### src/rtl/ring_decoder_monitor_module_pkg.sv
// Shared types and helpers for the ring decoder monitor.
// Rotation helpers work on a RING_MAX_W-bit container and only the low w bits matter.
package ring_pkg;

  localparam int unsigned RING_WIDTH_DEFAULT = 4;
  localparam int unsigned RING_MAX_W         = 64;

  // 2'd3 is never produced; the FSM decodes it as SYNC.
  typedef enum logic [1:0] {
    SYNC  = 2'd0,
    TRACK = 2'd1,
    FAULT = 2'd2
  } ring_state_t;

  function automatic logic [RING_MAX_W-1:0] ring_mask(input int unsigned w);
    logic [RING_MAX_W-1:0] m;
    m = '1;
    return ~(m << w);
  endfunction

  // Rotate the low w bits left by one (bit i -> bit i+1, top bit -> bit 0).
  function automatic logic [RING_MAX_W-1:0] rotl(input logic [RING_MAX_W-1:0] vec,
                                                  input int unsigned w);
    logic [RING_MAX_W-1:0] v;
    v = vec & ring_mask(w);
    return ((v << 1) | (v >> (w - 1))) & ring_mask(w);
  endfunction

  // Rotate the low w bits right by one (bit i -> bit i-1, bit 0 -> top bit).
  function automatic logic [RING_MAX_W-1:0] rotr(input logic [RING_MAX_W-1:0] vec,
                                                  input int unsigned w);
    logic [RING_MAX_W-1:0] v;
    v = vec & ring_mask(w);
    return ((v >> 1) | (v << (w - 1))) & ring_mask(w);
  endfunction

endpackage

### src/rtl/ring_decoder_monitor_module_if.sv
// Sample/status bundle for the ring decoder monitor.
// The dir signal exists only when RING_MON_BIDIR_EN is defined.
interface ring_decoder_monitor_module_if #(
  parameter int unsigned WIDTH = 4,
  parameter int unsigned LAP_W = 8,
  localparam int unsigned IW   = $clog2(WIDTH)
);
  logic             en;
  logic [WIDTH-1:0] ring_in;
  logic             clr_err;
  logic [IW-1:0]    index;
  logic             index_valid;
  logic [LAP_W-1:0] lap_count;
  logic             lap_pulse;
  logic             code_err;
  logic             step_err;
  logic             err_sticky;
  logic [1:0]       state;
`ifdef RING_MON_BIDIR_EN
  logic             dir;
`endif

  modport master (
    output en, ring_in, clr_err,
    input  index, index_valid, lap_count, lap_pulse, code_err, step_err, err_sticky, state
`ifdef RING_MON_BIDIR_EN
    , input dir
`endif
  );

  modport slave (
    input  en, ring_in, clr_err,
    output index, index_valid, lap_count, lap_pulse, code_err, step_err, err_sticky, state
`ifdef RING_MON_BIDIR_EN
    , output dir
`endif
  );
endinterface

### src/rtl/ring_decoder_monitor_module_onehot_to_bin.sv
// One-hot to binary decoder: legal when exactly one bit is set; idx is 0 otherwise.
module onehot_to_bin_module #(
  parameter int unsigned WIDTH = 4,
  localparam int unsigned IW   = $clog2(WIDTH)
) (
  input  logic [WIDTH-1:0] ring_in,
  output logic             legal,
  output logic [IW-1:0]    idx
);
  int unsigned       cnt;
  logic [IW-1:0]     acc;

  // Popcount and OR-reduce the positions of set bits.
  always_comb begin
    cnt = 0;
    acc = '0;
    for (int unsigned i = 0; i < WIDTH; i++) begin
      if (ring_in[i]) begin
        cnt = cnt + 1;
        acc = acc | IW'(i);
      end
    end
    legal = (cnt == 1);
    idx   = legal ? acc : '0;
  end
endmodule

### src/rtl/ring_decoder_monitor_module.sv
// Ring decoder monitor: decodes one-hot ring samples, checks rotation steps, counts laps.
// Define RING_MON_BIDIR_EN to accept reverse rotation with a latched direction (dir output).
module ring_decoder_monitor_module
  import ring_pkg::*;
#(
  parameter int unsigned WIDTH = RING_WIDTH_DEFAULT,
  parameter int unsigned LAP_W = 8
) (
  input  logic                         clk,
  input  logic                         rst,
  ring_decoder_monitor_module_if.slave bus
);
  localparam int unsigned IW = $clog2(WIDTH);

  ring_state_t      state_q;
  logic [WIDTH-1:0] prev_q;
  logic [IW-1:0]    index_q;
  logic             index_valid_q;
  logic [LAP_W-1:0] lap_count_q;
  logic             lap_pulse_q;
  logic             code_err_q;
  logic             step_err_q;
  logic             err_sticky_q;

  logic             legal;
  logic [IW-1:0]    idx_d;
  logic [WIDTH-1:0] fwd;
  logic             is_hold;
  logic             is_fwd;
  logic             is_rev;
  logic             is_lap;

  onehot_to_bin_module #(.WIDTH(WIDTH)) u_dec (
    .ring_in (bus.ring_in),
    .legal   (legal),
    .idx     (idx_d)
  );

  assign fwd = WIDTH'(rotl(RING_MAX_W'(prev_q), WIDTH));

`ifdef RING_MON_BIDIR_EN
  logic [WIDTH-1:0] rev;
  logic             dir_q;
  logic             dir_lock_q;

  assign rev = WIDTH'(rotr(RING_MAX_W'(prev_q), WIDTH));

  // Step classification; once direction is latched the opposite rotation is illegal.
  always_comb begin
    is_hold = (bus.ring_in == prev_q);
    is_fwd  = (bus.ring_in == fwd) && !(dir_lock_q && dir_q);
    is_rev  = (bus.ring_in == rev) && !(dir_lock_q && !dir_q) && !is_fwd;
    is_lap  = (is_fwd && prev_q[WIDTH-1]) || (is_rev && prev_q[0]);
  end

  assign bus.dir = dir_q;
`else
  // Step classification, forward rotation only.
  always_comb begin
    is_hold = (bus.ring_in == prev_q);
    is_fwd  = (bus.ring_in == fwd);
    is_rev  = 1'b0;
    is_lap  = is_fwd && prev_q[WIDTH-1];
  end
`endif

  // Monitor FSM with registered status, pulses and lap counter; clr_err outranks en.
  always_ff @(posedge clk or negedge rst) begin
    if (!rst) begin
      state_q       <= SYNC;
      prev_q        <= '0;
      index_q       <= '0;
      index_valid_q <= 1'b0;
      lap_count_q   <= '0;
      lap_pulse_q   <= 1'b0;
      code_err_q    <= 1'b0;
      step_err_q    <= 1'b0;
      err_sticky_q  <= 1'b0;
`ifdef RING_MON_BIDIR_EN
      dir_q         <= 1'b0;
      dir_lock_q    <= 1'b0;
`endif
    end else begin
      lap_pulse_q <= 1'b0;
      code_err_q  <= 1'b0;
      step_err_q  <= 1'b0;
      if (bus.clr_err) begin
        err_sticky_q  <= 1'b0;
        state_q       <= SYNC;
        index_valid_q <= 1'b0;
`ifdef RING_MON_BIDIR_EN
        dir_q         <= 1'b0;
        dir_lock_q    <= 1'b0;
`endif
      end else if (bus.en) begin
        case (state_q)
          TRACK: begin
            if (!legal) begin
              code_err_q    <= 1'b1;
              err_sticky_q  <= 1'b1;
              state_q       <= FAULT;
              index_valid_q <= 1'b0;
            end else if (is_hold) begin
              // hold: prev and index already match the sample
            end else if (is_fwd || is_rev) begin
              prev_q  <= bus.ring_in;
              index_q <= idx_d;
              if (is_lap) begin
                lap_count_q <= lap_count_q + 1'b1;
                lap_pulse_q <= 1'b1;
              end
`ifdef RING_MON_BIDIR_EN
              if (!dir_lock_q) begin
                dir_lock_q <= 1'b1;
                dir_q      <= is_rev;
              end
`endif
            end else begin
              step_err_q    <= 1'b1;
              err_sticky_q  <= 1'b1;
              state_q       <= FAULT;
              index_valid_q <= 1'b0;
            end
          end
          FAULT: begin
            // samples ignored until clr_err
          end
          default: begin
            if (legal) begin
              prev_q        <= bus.ring_in;
              index_q       <= idx_d;
              state_q       <= TRACK;
              index_valid_q <= 1'b1;
`ifdef RING_MON_BIDIR_EN
              dir_q         <= 1'b0;
              dir_lock_q    <= 1'b0;
`endif
            end else begin
              code_err_q   <= 1'b1;
              err_sticky_q <= 1'b1;
              state_q      <= SYNC;
            end
          end
        endcase
      end
    end
  end

  assign bus.index       = index_q;
  assign bus.index_valid = index_valid_q;
  assign bus.lap_count   = lap_count_q;
  assign bus.lap_pulse   = lap_pulse_q;
  assign bus.code_err    = code_err_q;
  assign bus.step_err    = step_err_q;
  assign bus.err_sticky  = err_sticky_q;
  assign bus.state       = state_q;
endmodule

### src/flat_wrapper.sv
// flat-port wrapper written by rule: the top's interface ports become plain ports
module ring_decoder_monitor_module_flat import ring_pkg::*;
#(
  parameter int unsigned WIDTH = RING_WIDTH_DEFAULT,
  parameter int unsigned LAP_W = 8
)
  (clk, rst, bus_en, bus_ring_in, bus_clr_err, bus_index, bus_index_valid, bus_lap_count, bus_lap_pulse, bus_code_err, bus_step_err, bus_err_sticky, bus_state);
  ring_decoder_monitor_module_if #(.WIDTH(WIDTH), .LAP_W(LAP_W)) bus_i ();
  input  logic clk;
  input  logic rst;
  input wire logic [$bits(bus_i.en)-1:0] bus_en;
  input wire logic [$bits(bus_i.ring_in)-1:0] bus_ring_in;
  input wire logic [$bits(bus_i.clr_err)-1:0] bus_clr_err;
  output wire logic [$bits(bus_i.index)-1:0] bus_index;
  output wire logic [$bits(bus_i.index_valid)-1:0] bus_index_valid;
  output wire logic [$bits(bus_i.lap_count)-1:0] bus_lap_count;
  output wire logic [$bits(bus_i.lap_pulse)-1:0] bus_lap_pulse;
  output wire logic [$bits(bus_i.code_err)-1:0] bus_code_err;
  output wire logic [$bits(bus_i.step_err)-1:0] bus_step_err;
  output wire logic [$bits(bus_i.err_sticky)-1:0] bus_err_sticky;
  output wire logic [$bits(bus_i.state)-1:0] bus_state;
  assign bus_i.en = bus_en;
  assign bus_i.ring_in = bus_ring_in;
  assign bus_i.clr_err = bus_clr_err;
  assign bus_index = bus_i.index;
  assign bus_index_valid = bus_i.index_valid;
  assign bus_lap_count = bus_i.lap_count;
  assign bus_lap_pulse = bus_i.lap_pulse;
  assign bus_code_err = bus_i.code_err;
  assign bus_step_err = bus_i.step_err;
  assign bus_err_sticky = bus_i.err_sticky;
  assign bus_state = bus_i.state;
  ring_decoder_monitor_module #(.WIDTH(WIDTH), .LAP_W(LAP_W)) u_core (.clk(clk), .rst(rst), .bus(bus_i));
endmodule
### config.mk
export PLATFORM = asap7
export DESIGN_NAME = ring_decoder_monitor_module_flat
export DESIGN_NICKNAME = d
export VERILOG_FILES = /design/src/rtl/ring_decoder_monitor_module_pkg.sv /design/src/rtl/ring_decoder_monitor_module_if.sv /design/src/rtl/ring_decoder_monitor_module_onehot_to_bin.sv /design/src/rtl/ring_decoder_monitor_module.sv /design/src/flat_wrapper.sv
export SDC_FILE = /design/constraint.sdc
export NUM_CORES = 1
export LEC_CHECK = 0
export ABC_AREA = 1
export BUFFER_PORTS_ARGS = -buffer_cell BUFx2_ASAP7_75t_R
export CAP_MARGIN = 20
export CORE_ASPECT_RATIO = 1.4
export CORE_MARGIN = 2
export CORE_UTILIZATION = 35
export CORNER = TC
export CTS_CLUSTER_DIAMETER = 30
export DETAILED_ROUTE_END_ITERATION = 6
export SYNTH_ARGS = -nofsm -noshare
export SYNTH_HDL_FRONTEND = slang
export SYNTH_HIERARCHICAL = 1
export SYNTH_MINIMUM_KEEP_SIZE = 0
export SYNTH_SLANG_ARGS = --single-unit
### constraint.sdc
# times in ps, capacitances in fF
create_clock -name clk -period 295 [get_ports clk]
set_clock_uncertainty 10 [all_clocks]
set_input_delay 14.75 -clock clk [delete_from_list [all_inputs] [get_ports clk]]
set_output_delay 14.75 -clock clk [all_outputs]
set_load 3 [all_outputs]
=== Word level (Yosys, flattened, before mapping) ===
Index checks and enable logic that the tools add are counted.

* Register bits: 21
* Bits in latches: 0
* RAM bits: 0
* ROM bits: 0
* Input bits: 8
* Memories kept: 0

* $add $sub $neg: 4
* Multipliers: 0
* Divide/modulo/power cells: 0
* Order comparisons: 0
* Equal/unequal tests: 13
* Shift operators: 0
* Muxes and demuxes: 55
* Bitwise logic cells: 4
* Reductions and logical operators: 8

{| class="wikitable"
|+ Operators with widths
! operator !! count
|-
| two-way mux 32 bit || 3
|-
| adder 32 x 1 -> 32 bit, second input constant || 2
|-
| equality test 32 x 1 -> 1 bit, second input constant || 1
|-
| two-way mux 1 bit || 32
|-
| two-way mux 2 bit || 11
|-
| two-way mux 4 bit || 4
|-
| AND reduction 5 bit || 2
|-
| inequality test 3 bit, second input constant || 3
|-
| adder 8 x 1 -> 8 bit, second input constant || 1
|-
| equality test 4 bit || 2
|-
| inequality test 4 bit, second input constant || 2
|-
| one-hot mux 2 bit (2 select lines) || 2
|-
| one-hot mux 4 bit (2 select lines) || 1
|-
| AND reduction 7 bit || 1
|-
| AND reduction 6 bit || 1
|-
| inequality test 2 bit, second input constant || 2
|-
| OR 4 x 1 -> 4 bit || 1
|-
| one-hot mux 1 bit (2 select lines) || 2
|-
| AND reduction 4 bit || 1
|-
| inverter 1 bit || 3
|-
| nonzero test 3 bit || 1
|-
| adder 1 x 1 -> 2 bit, second input constant || 1
|-
| equality test 2 x 1 -> 1 bit, second input constant || 1
|-
| equality test 2 bit, second input constant || 1
|-
| other kinds (3) || 3
|}

=== Longest topological paths before layout ===
Gate-level depths: netlist of the first run.

* Depth after elaboration: 12
* Depth in mapped cells: 10

=== Hierarchy ===
The synthesis of the first run kept the hierarchy.

{| class="wikitable"
|+ By module, submodules not included
! module !! instances !! cells an instance !! area an instance (µm²) !! sequential area each (µm²)
|-
| ring_decoder_monitor_module || 1 || 160 || 22.891 || 7.961
|-
| onehot_to_bin_module || 1 || 10 || 1.166 || 0.000
|}

=== Worst setup path before layout of the first run ===
Ideal clock, no wire load.

* Kind: register to register
* Start point: register u_core.state_q[1], in the netlist u_core/bus.state[1]
* End point: register u_core.lap_count_q[6], in the netlist u_core/bus.lap_count[6]
* Setup time: 23.0 ps
* Arrival: 233.0 ps
* Required time: 262.0 ps
* Setup slack: 29.1 ps
* Cell stages (with the launch flop): 10
* Path buffers: 1
* Clock period less this slack: 265.9 ps
* Cell sequence: DFFASRHQNx1 > INVx4 > NOR2x2 > INVx3 > NOR2x1 > AND3x2 > NAND2x2 > BUFx12f > NAND2x2 > OAI21x1

* Word-level cells in the longest chain between the ends: 2

{| class="wikitable"
|+ Ends and longest elaborated chain
! element !! RTL line !! RTL
|-
| start, declared || ring_decoder_monitor_module.sv:15 || <nowiki>ring_state_t state_q;</nowiki>
|-
| start signal, assigned || ring_decoder_monitor_module.sv:70 || <nowiki>state_q <= SYNC;</nowiki>
|-
| start signal, assigned || ring_decoder_monitor_module.sv:89 || <nowiki>state_q <= SYNC;</nowiki>
|-
| start signal, assigned || ring_decoder_monitor_module.sv:101 || <nowiki>state_q <= FAULT;</nowiki>
|-
| equality test 2 x 1 -> 1 bit || ring_decoder_monitor_module.sv:96 || <nowiki>case (state_q)</nowiki>
|-
| AND reduction 7 bit (no line) || n/a ||
|-
| end signal, assigned || ring_decoder_monitor_module.sv:109 || <nowiki>lap_count_q <= lap_count_q + 1'b1;</nowiki>
|-
| end, declared || ring_decoder_monitor_module.sv:19 || <nowiki>logic [LAP_W-1:0] lap_count_q;</nowiki>
|}

Every way passes these cells.
A chain may end at the register's enable or synchronous reset.

=== Final worst setup path of the first run ===
* Start point: register u_core.prev_q[1]
* End point: register u_core.lap_count_q[0], in the netlist u_core/bus.lap_count[0]

* Word-level cells in the longest chain between the ends: 4

{| class="wikitable"
|+ Ends and longest elaborated chain
! element !! RTL line !! RTL
|-
| start, declared || ring_decoder_monitor_module.sv:16 || <nowiki>logic [WIDTH-1:0] prev_q;</nowiki>
|-
| start signal, assigned || ring_decoder_monitor_module.sv:106 || <nowiki>prev_q <= bus.ring_in;</nowiki>
|-
| start signal, assigned || ring_decoder_monitor_module.sv:130 || <nowiki>prev_q <= bus.ring_in;</nowiki>
|-
| OR 4 x 1 -> 4 bit || ring_decoder_monitor_module_pkg.sv:26 || <nowiki>return ((v << 1) | (v >> (w - 1))) & ring_mask(w);</nowiki>
|-
| equality test 4 bit || ring_decoder_monitor_module.sv:61 || <nowiki>is_fwd = (bus.ring_in == fwd);</nowiki>
|-
| logical AND 1 bit || ring_decoder_monitor_module.sv:63 || <nowiki>is_lap = is_fwd && prev_q[WIDTH-1];</nowiki>
|-
| AND reduction 7 bit (no line) (*) || n/a ||
|}

Every way passes the cells marked *; elsewhere a longest branch is shown, timed or not.

==> results of run 1 <==
-- final cells by class --
class                           instances  area [um2]
Clock buffer                            3       0.219
Clock inverter                          1      0.0875
Fill cell                             371        34.8
Inverter                               30        1.47
Multi-Input combinational cell        112        13.7
Sequential cell                        21        7.96
Tap cell                               70        2.04
Tie cell                               21       0.919
Timing Repair Buffer                   54        4.18
-- cell families after synthesis --
family	Yosys count	synth area share, %
buffers and inverters	36	10.0
DFF	21	33.1
other	1	0.182
and+or+nand+nor	63	28.2
xor gates and xnor gates	26	17.6
AOI/OAI and AO/OA	23	10.9
-- flip-flops by register name, summed over array words and instances (netlist names) --
name and cells:
u_core/bus.index_valid 1, u_core/prev_q 4, u_core/bus.state 2, u_core/bus.step_err 1, u_core/bus.lap_pulse 1, u_core/bus.lap_count 8, u_core/bus.index 2, u_core/bus.err_sticky 1
u_core/bus.code_err 1
-- cells in the mapped netlist (all sizes together) --
master     instances  share of area [%]
AND2               2               0.73
AND3               4                1.5
AO21               2               0.73
AOI21              4                1.9
BUF                6                3.9
DFFASRHQN         21                 33
INV               30                6.1
NAND2             30                 13
NAND3              6                4.0
NOR2              20                8.5
NOR3               1               0.67
OAI21             17                8.2
TIEHI              1               0.18
XNOR2              9                6.1
XOR2              17                 11
-- metrics by stage --
stage	worst slack [ps]	hold slack, ps	cell area, um2	power, mW
floorplan	29.1	-16.4	24.9	0.178
global placement	11.2	21.7	28.9	0.199
detailed placement	10.5	21.7	28.9	0.200
CTS	5.11	0.0660	30.1	0.243
global route	5.71	2.38	30.5	0.252
finish	15.6	3.31	30.5	0.240
-- routing by layer --
layer / share of wire (%) / routed length (um) / track usage [%]
M2: 36 / 139 / 6.35
M6: 0 / 0 / 0
M4: 5.9 / 23 / 1.02
M5: 2.6 / 10 / 1.32
M7: 0 / 0 / 0
M3: 55 / 217 / 7.37
-- path summary, 6_finish.rpt --
check	startpoint	endpoint	slack, ps	cells after the start
min in group asynchronous	rst	u_core/bus.lap_count[0]	6	4
hold reg to reg	u_core/bus.index_valid	u_core/bus.index_valid	44	1
max in group asynchronous	rst	u_core/bus.index_valid	240	4
hold / removal	bus_en	u_core/bus.step_err	3	4
setup / recovery	u_core/prev_q[1]	u_core/bus.lap_count[0]	16	6
setup reg to reg	u_core/prev_q[1]	u_core/bus.lap_count[0]	16	6
-- where the power goes --
part	internal, mW	total [mW]	switching (mW)
Combinational	0.0603	0.123	0.0631
Clock	0.0123	0.0408	0.0286
Sequential	0.0663	0.0758	0.00948
Total	0.139	0.240	0.101
-- repair_timing --
| action | in CTS | in global routing |
|---|---|---|
| setup buffers | 0 | 4 |
| hold buffers | 12 | 1 |
| endpoints found under the hold margin | 27 | 1 |
| gates resized for setup | 0 | 1 |
| endpoints found under the setup margin | 0 | 8 |
-- critical path: stages, from the launching register on --
cell	delay (ps)
DFFASRHQNx1	84
XOR2x2	46
NAND2x2	11
NOR2x2	14
NOR2x2	16
NAND2x2	44
XOR2x2	34
==> results.md, run 1 <==
* Final #Nets at 251
* Netlist Area Pre-Place at ~24 um2
* Crit start category: flop
* Routed length per instance at 1.25 um
* Worst Max-Slew Pin Slew at 95.9 ps
* Post-synthesis register bit count at 21
* PwrDens at 7860 nW/um2
* Number of global-route vias before repair at 1470
* Max-slew violations at 0
* Final min period at 279 ps
* CP Class: reg -> reg
* 1st-iter DRT viols at 18
* Die width at 11.0 um
* Synthesized area per cell at about 0.14 um2
* Clock sink total at 21
* ANT nets after route at 0
* Hpwl dp at ~330 um
* Worst EP arrival at approximately 300 ps
* RSZ-0062 raised after global routing: no
* Pleak at 23.1 nW
* Antenna cells at 0
* Synth Instances at 170
* DRC viols at 0
* Slew HR at 70.0%
* CTS Buffer Depth at 2
* Required @ worst endpoint at 319 ps
* CTS tree: done
* FMAX at about 3600 MHz
* H-tree Lvls at 1
* Final setup fails at 0
* Share of layout cells above drive strength 1 at 43.4%
* Setup TNS at 0 ps
* Clock latency on the worst-skew pair at 49 ps
* YS warnings at 34
* Post-synthesis cell type count at 25
* Die area at 152 um2
* Most frequent cells in the layout: BUFx2, INVx1, NAND2x1
* Final worst-path cycle share at between 90% and 100%
* Largest net degree at the start of global routing at 22
* Rows at 35
* Worst-path clk slew at 41 ps
* Max IR drop VDD at around 1.8 mV
* Clk root buf: BUFx2
* Gr usage total at about 3.3%
* Port Buffers at 24
* Die Y at 13.8 um
* Via-per-instance ratio at 4.73
* Core area at 65.3 um2
* Non-Filler Instances at 312
* Initial Util at between 30% and 40%
* Most common library cell in the layout ignoring fill and taps: BUFx2
* Outcome: finished, final reports clean
* IO Count at 25
* GR Overflow Total at 0
* First-pass GRT wire length at 665 um
* Total CTS buffers at 3
* Worst Path Max Fanout at 15
* Worst Setup End Kind: flop
* Core Util, Final at 46.8%
* Fin. Hold Viols at 0
* Max cap viols at 0
* Sequential area share after synthesis at 33.1%
* Placed Cells at roughly 290
* Hold WC Path Type: in -> reg
* Area growth, synth to finish at 27.0%
* DRT Pass-1 Iters at 2
* Vias at 1476
* Routed WL at 391 um
* Gpl congestion at 0.529
No activity file was read; power rests on OpenSTA's default activity.
==> run 2, diff against run 1 <==
--- a/config.mk
+++ b/config.mk
@@ -10,10 +10,11 @@
 export CAP_MARGIN = 20
 export CORE_ASPECT_RATIO = 1.4
 export CORE_MARGIN = 2
-export CORE_UTILIZATION = 35
+export CORE_UTILIZATION = 58
 export CORNER = TC
 export CTS_CLUSTER_DIAMETER = 30
 export DETAILED_ROUTE_END_ITERATION = 6
+export PLACE_DENSITY = 0.82
 export SYNTH_ARGS = -nofsm -noshare
 export SYNTH_HDL_FRONTEND = slang
 export SYNTH_HIERARCHICAL = 1
==> run 2 against run 1 <==
  * Maximum frequency shrank 2.0%
  * Critical endpoint is now u_core/prev_q[2]
  * First-iteration DRC count is 120% higher
  * Worst hold slack lost 2.6 ps
  * Clock power hardly changed
  * Final cell count fell by 7.1%
  * Critical path depth up 1
==> results.md, run 2 (synthesized netlist as in run 1, its figures left out) <==
* Outcome: finished, final reports clean (unchanged)
* Routed WL at 403 um (was 391 um)
* Final setup fails at 0 (unchanged)
* Setup ws final at 10.0 ps (was 15.6 ps)
* Max reg flops at 8 (unchanged)
* DRT Pass-1 Iters at 2 (unchanged)
* ANT nets after route at 0 (unchanged)
* Gr usage total at 4.69% (was 3.33%)
* Worst Max-Slew Pin Slew at 95.2 ps (was 95.9 ps)
* DRC viols at 0 (unchanged)
* GR Overflow Total at 0 (unchanged)
* Hpwl dp at 331 um (was 333 um)
* 1st-iter DRT viols at 39 (was 18)
* FMAX at 3510 MHz (was 3580 MHz)
* Area growth, synth to finish at 23.1% (was 27.0%)
* CTS Buffer Depth at 2 (unchanged)
* Worst Path Max Fanout at 6 (was 15)
* Most common library cell in the layout ignoring fill and taps: BUFx2 (unchanged)
* Cts repair resizes at 0 (unchanged)
* DP Area at 28.1 um2 (was 28.9 um2)
* PwrDens at 7990 nW/um2 (was 7860 nW/um2)
* Rows at 27 (was 35)
* Hold WC Path Type: in -> reg (unchanged)
* H-tree Lvls at 1 (unchanged)
* Worst-path clk slew at 42 ps (was 41 ps)
* Final min period at 285 ps (was 279 ps)
* Gpl congestion at 0.514 (was 0.529)
* Share of layout cells above drive strength 1 at 41.5% (was 43.4%)
* Post-route cell area at 29.6 um2 (was 30.5 um2)
* Clock sink total at 21 (unchanged)
* Place WS at 5.37 ps (was 10.5 ps)
* Via-per-instance ratio at 5.24 (was 4.73)
* Crit start category: flop (unchanged)
* Core Util, Final at 76.0% (was 46.8%)
* Clk root buf: BUFx2 (unchanged)
* Final #Nets at 245 (was 251)
* Max cap viols at 0 (unchanged)
* RSZ-0062 raised after global routing: no (unchanged)
* Pleak at 22.7 nW (was 23.1 nW)
* IO Count at 25 (unchanged)
* Gr busiest metal: M3 (unchanged)
* Die Y at 11.6 um (was 13.8 um)
* Antenna cells at 0 (unchanged)
* Final worst-path cycle share at 96.6% (was 94.7%)
* Max IR drop VDD at 3.87 mV (was 1.78 mV)
* GR Util M3 at 10.3% (was 7.37%)
* Number of global-route vias before repair at 1546 (was 1470)
* Max-slew violations at 0 (unchanged)
* Die area at 110 um2 (was 152 um2)
* Setup TNS at 0 ps (unchanged)
* Port Buffers at 24 (unchanged)
* CTS tree: done (unchanged)
* Required @ worst endpoint at 321 ps (was 319 ps)
* Clock latency on the worst-skew pair at 51 ps (was 49 ps)
* M4 Track Usage GR at 1.56% (was 1.02%)
* Die width at 9.44 um (was 11.0 um)
* Fin. Hold Viols at 0 (unchanged)
* Initial Util at 61.7% (was 36.8%)
* Slew HR at 70.2% (was 70.0%)
* Vias at 1521 (was 1476)
* Largest net degree at the start of global routing at 22 (unchanged)
* Most frequent cells in the layout: BUFx2, INVx1, NAND2x1 (unchanged)
* First-pass GRT wire length at 690 um (was 665 um)
* Core area at 39.0 um2 (was 65.3 um2)
* Worst Setup End Kind: flop (unchanged)
* GR Layer Usage M2 at 9.09% (was 6.35%)
* Worst EP arrival at 310 ps (was 304 ps)
* CP Class: reg -> reg (unchanged)
* Routed length per instance at 1.39 um (was 1.25 um)
* Total CTS buffers at 3 (unchanged)
==> run 2: changes by cell type in the layout (fill, tap and decap cells not counted) <==
| cell | delta |
|---|---|
| AO21x1 | +1 |
| AO21x2 | -1 |
| BUFx2 | -5 |
| BUFx3 | -1 |
==> run 2: worst max-delay path: stages, from the launching register on <==
cell and delay, ps:
DFFASRHQNx1 83, BUFx3 31, XOR2x2 33, NAND2x1 10, NOR2x1 16, AO21x1 53
NAND3x1 19, NAND2x1 15
==> run 2: per-layer routing <==
layer | routed length (um) | up-vias
M1 | - | 613
M2 | 128 | 825
M3 | 225 | 67
M4 | 33 | 16
M5 | 16 | 0
M6 | 0 | 0
M7 | 0 | -
==> run 2: through the flow <==
step	std cells	hold WS, ps	power, mW
finish	290	0.666	0.236
global route	290	-0.101	0.246
CTS	283	1.60	0.238
detailed placement	271	21.9	0.197
global placement	271	21.4	0.194
floorplan	190	-16.4	0.178
==> run 2: timing repair <==
item / 4_1_cts / 5_1_grt
setup endpoints to repair: 0 / 8
hold endpoints to repair: 25 / 0
setup buffers: 0 / 7
hold buffers: 8 / 0
==> run 2: area by class of cell <==
cell class              count  area, um2
clock buffers               3      0.219
clock inverters             1     0.0875
fillers                   208       9.36
inverters                  30       1.47
multi-input cells         112       13.6
flip-flops and latches     21       7.96
well taps                  54       1.57
tie cells                  21      0.919
repair buffers             48       3.73
==> run 2: power breakdown <==
| part | internal (mW) | switching (mW) | total [mW] |
|---|---|---|---|
| Combinational | 0.0564 | 0.0624 | 0.119 |
| Clock | 0.0122 | 0.0285 | 0.0407 |
| Sequential | 0.0663 | 0.0107 | 0.0770 |
| Total | 0.135 | 0.102 | 0.236 |
==> run 2: path summary, 6_finish.rpt <==
path / start / endpoint / slack [ps] / cells after the start
setup / recovery: u_core/prev_q[2] / u_core/prev_q[2] / 10 / 7
hold / removal: bus_en / u_core/bus.step_err / 0.7 / 4
setup reg to reg: u_core/prev_q[2] / u_core/prev_q[2] / 10 / 7
hold reg to reg: u_core/bus.index_valid / u_core/bus.index_valid / 45 / 1
max in group asynchronous: rst / u_core/bus.index_valid / 239 / 4
min in group asynchronous: rst / u_core/bus.code_err / 4 / 4
==> run 3, diff against run 2 <==
--- a/config.mk
+++ b/config.mk
@@ -5,16 +5,14 @@
 export SDC_FILE = /design/constraint.sdc
 export NUM_CORES = 1
 export LEC_CHECK = 0
-export ABC_AREA = 1
-export BUFFER_PORTS_ARGS = -buffer_cell BUFx2_ASAP7_75t_R
 export CAP_MARGIN = 20
 export CORE_ASPECT_RATIO = 1.4
-export CORE_MARGIN = 2
-export CORE_UTILIZATION = 58
+export CORE_UTILIZATION = 60
 export CORNER = TC
 export CTS_CLUSTER_DIAMETER = 30
 export DETAILED_ROUTE_END_ITERATION = 6
-export PLACE_DENSITY = 0.82
+export DONT_BUFFER_PORTS = 1
+export PLACE_DENSITY = 0.78
 export SYNTH_ARGS = -nofsm -noshare
 export SYNTH_HDL_FRONTEND = slang
 export SYNTH_HIERARCHICAL = 1
==> run 3 against run 2 <==
  * The flow now finishes with violations (hold timing)
  * Clock power decreased by 6.4%
  * Worst hold slack got worse by 3.5 ps
  * Core utilization increased by 1.3 points
  * Clock-buffer cell count increased by 1
  * Register-to-register slack got worse by 5 ps
  * Critical path type unchanged
  * Largest power group unchanged
==> results.md, run 3 <==
* Worst Setup End Kind: flop (unchanged)
* Top cells by area, synth: DFFASRHQNx1, XNOR2x1, XNOR2x2, INVx1, AND3x1 (was DFFASRHQNx1, XOR2x2, OAI21x1, NAND2x1, NOR2x1)
* Port Buffers at 0 (was 24)
* DRC viols at 0 (unchanged)
* Post-synthesis cell type count at 29 (was 25)
* Sequential power share at 38.0% (was 32.6%)
* Post-route cell area at 23.8 um2 (was 29.6 um2)
* Slowest CP cell: DFFASRHQNx1 (unchanged)
* Worst-path clk slew at 34 ps (was 42 ps)
* CP Capture Point: u_core/prev_q[1] (was u_core/prev_q[2])
* Slew HR at 71.8% (was 70.2%)
* CP Launch Point: u_core/prev_q[2] (unchanged)
* 1st-iter DRT viols at 13 (was 39)
* Final setup fails at 0 (unchanged)
* Die Y at 8.70 um (was 11.6 um)
* DP Area at 21.5 um2 (was 28.1 um2)
* Fin Hold WS at -2.87 ps (was 0.666 ps)
* Antenna cells at 0 (unchanged)
* Max-slew violations at 0 (unchanged)
* Routed length per instance at 1.52 um (was 1.39 um)
* Die area at 59.0 um2 (was 110 um2)
* Top-count cell post-synth: INVx1
* H-tree Lvls at 1 (unchanged)
* CP peak stage delay at 76 ps (was 83 ps)
* Core area at 30.8 um2 (was 39.0 um2)
* Clock latency on the worst-skew pair at 46 ps (was 51 ps)
* Core Util, Final at 77.3% (was 76.0%)
* CTS tree: done (unchanged)
* Largest net degree at the start of global routing at 22 (unchanged)
* R2r setup slk at 6 ps (was 10 ps)
* Multi-input gate area at 9.78 um2 (was 13.6 um2)
* Gpl congestion at 0.527 (was 0.514)
* Reg-to-reg startpoint: u_core/prev_q[2] (unchanged)
* Reg2reg end: u_core/prev_q[1] (was u_core/prev_q[2])
* Final worst-path cycle share at 98.1% (was 96.6%)
* Crit start category: flop (unchanged)
* PwrDens at 8870 nW/um2 (was 7990 nW/um2)
* Top FF cell, synth: DFFASRHQNx1 (unchanged)
* Total CTS buffers at 3 (unchanged)
* Clock sink total at 21 (unchanged)
* Area growth, synth to finish at 23.8% (was 23.1%)
* Worst Max-Slew Pin Slew at 90.1 ps (was 95.2 ps)
* Final #Nets at 190 (was 245)
* Hold WC Path Type: in -> reg (unchanged)
* Final min period at 289 ps (was 285 ps)
* Gr usage total at 7.77% (was 4.69%)
* Synth async-reset ratio at 100% (unchanged)
* Rows at 24 (was 27)
* Worst path bufs/invs at 0 (was 1)
* Cell taking the most area after synthesis: DFFASRHQNx1 (unchanged)
* Max cap viols at 0 (unchanged)
* Outcome: finished with violations (was finished, final reports clean)
* IO Count at 25 (unchanged)
* Clock share of power at 18.1% (was 17.2%)
* CP Depth at 5 (was 7)
* Hold path depth at 4 (unchanged)
* Failing checks: hold timing
* CP delay by family, top: simple AND/OR/NAND/NOR gates (was flip-flops)
* Synth Instances at 130 (was 170)
* Max IR drop VDD at 3.58 mV (was 3.87 mV)
* Post-synthesis register bit count at 21 (unchanged)
* YS warnings at 34 (unchanged)
* CP Class: reg -> reg (unchanged)
* Setup TNS at 0 ps (unchanged)
* Die width at 6.78 um (was 9.44 um)
* Most frequent cells in the layout: BUFx2, INVx1, DFFASRHQNx1, TIEHIx1, XNOR2x1 (was BUFx2, INVx1, NAND2x1)
* CP Cell Sequence: XNOR2x2 -> OR4x2 -> AO21x2 -> NAND2x2 -> AO21x2 (was BUFx3 -> XOR2x2 -> NAND2x1 -> NOR2x1 -> AO21x1 -> NAND3x1 -> NAND2x1)
* Synth cell count leaders: INVx1, DFFASRHQNx1, XNOR2x1 (was INVx1, NAND2x1, DFFASRHQNx1)
* Top-area cell type share of the netlist area at 41.4% (was 33.1%)
* Required @ worst endpoint at 316 ps (was 321 ps)
* FMAX at 3450 MHz (was 3510 MHz)
* Sequential area share after synthesis at 41.4% (was 33.1%)
* RSZ-0062 raised after global routing: no (unchanged)
* Synthesized area per cell at 0.148 um2 (was 0.142 um2)
* Routed WL at 347 um (was 403 um)
* DRT Pass-1 Iters at 4 (was 2)
* GR Overflow Total at 0 (unchanged)
* Worst Path Max Fanout at 7 (was 6)
* Netlist Area Pre-Place at 19.2 um2 (was 24.1 um2)
* Pleak at 16.4 nW (was 22.7 nW)
* Fillers at 166 (was 208)
* Net switching power figure at 0.0741 mW (was 0.102 mW)
* First-pass GRT wire length at 568 um (was 690 um)
* Seq. cell area at 7.96 um2 (unchanged)
* Initial Util at 62.4% (was 61.7%)
* Cell mode on critical path: AO21x2 (was NAND2x1)
* Vias at 1296 (was 1521)
* Max reg flops at 8 (unchanged)
* Share of layout cells above drive strength 1 at 38.1% (was 41.5%)
* Clk root buf: BUFx2 (unchanged)
* ANT nets after route at 0 (unchanged)
* Switch share at 35.1% (was 42.9%)
* Place WS at 8.89 ps (was 5.37 ps)
* Setup ws final at 5.52 ps (was 10.0 ps)
* Most common library cell in the layout ignoring fill and taps: BUFx2 (unchanged)
* Hpwl dp at 254 um (was 331 um)
* Fin. Hold Viols at 1 (was 0)
* Worst EP arrival at 311 ps (was 310 ps)
* P_int at 0.137 mW (was 0.135 mW)
* Comb pwr share at 43.9% (was 50.2%)
* R2R cell count at 5 (was 7)
* CTS Buffer Depth at 2 (unchanged)
* Number of global-route vias before repair at 1286 (was 1546)
* Via-per-instance ratio at 5.66 (was 5.24)
==> run 3: area by class of cell <==
class / count / share of cell area, %
Multi-Input combinational cell: 81 / 41.1
Timing Repair Buffer: 29 / 9.62
Clock buffer: 4 / 1.23
Tap cell: 48 / 5.88
Sequential cell: 21 / 33.5
Inverter: 25 / 4.84
Tie cell: 21 / 3.86
==> run 3: kinds of logic after synthesis <==
logic type / Yosys count / synth area share (%)
AO/OA/AOI/OAI: 20 / 10.5
buffers and inverters: 27 / 7.51
AND/OR/NAND/NOR: 38 / 20.1
XOR/XNOR: 23 / 20.2
other: 1 / 0.228
flip-flops: 21 / 41.4
==> run 3: per-layer routing <==
layer | part of all wire (%) | global-route usage [%] | wire length [um]
M3 | 54 | 16.9 | 186
M7 | 0 | 0 | 0
M4 | 11 | 2.02 | 37
M6 | 0 | 0 | 0
M5 | 4.6 | 2.89 | 16
M2 | 31 | 15.9 | 106
==> run 3: tightest hold or removal path, stage by stage <==
cell	delay [ps]
BUFx2	13
BUFx2	21
OAI21x1	9
AND3x1	16
==> run 3: power groups by stage <==
stage	clock, mW	sequential (mW)	combinational [mW]
2_1_floorplan	0	0.0830	0.0662
5_1_grt	0.0404	0.0810	0.0966
3_5_place_dp	0	0.0835	0.0753
4_1_cts	0.0388	0.0813	0.0839
3_3_place_gp	0	0.0829	0.0744
6_report	0.0381	0.0802	0.0926
==> run 3: repair_timing <==
action                     in CTS  in global routing
hold endpoints to repair       34                  0
hold buffers                   22                  0
setup buffers                   0                  4
setup endpoints to repair       0                  7
gates resized for setup         0                  1
==> run 3: stage by stage <==
step,std cells,total power [mW]
after floorplan,150,0.149
after global placement,200,0.157
after detailed placement,200,0.159
after CTS,226,0.204
after global routing,229,0.218
final,229,0.211
==> run 3: worst min-delay path by stage <==
stage                   startpoint             endpoint  slack [ps]
finish                      bus_en  u_core/bus.state[0]          -3
global route                bus_en  u_core/bus.state[0]         0.5
CTS                 bus_ring_in[3]  u_core/bus.index[1]         0.5
detailed placement             rst  u_core/bus.code_err         -16
global placement               rst  u_core/bus.code_err         -16
floorplan                      rst  u_core/bus.code_err         -16
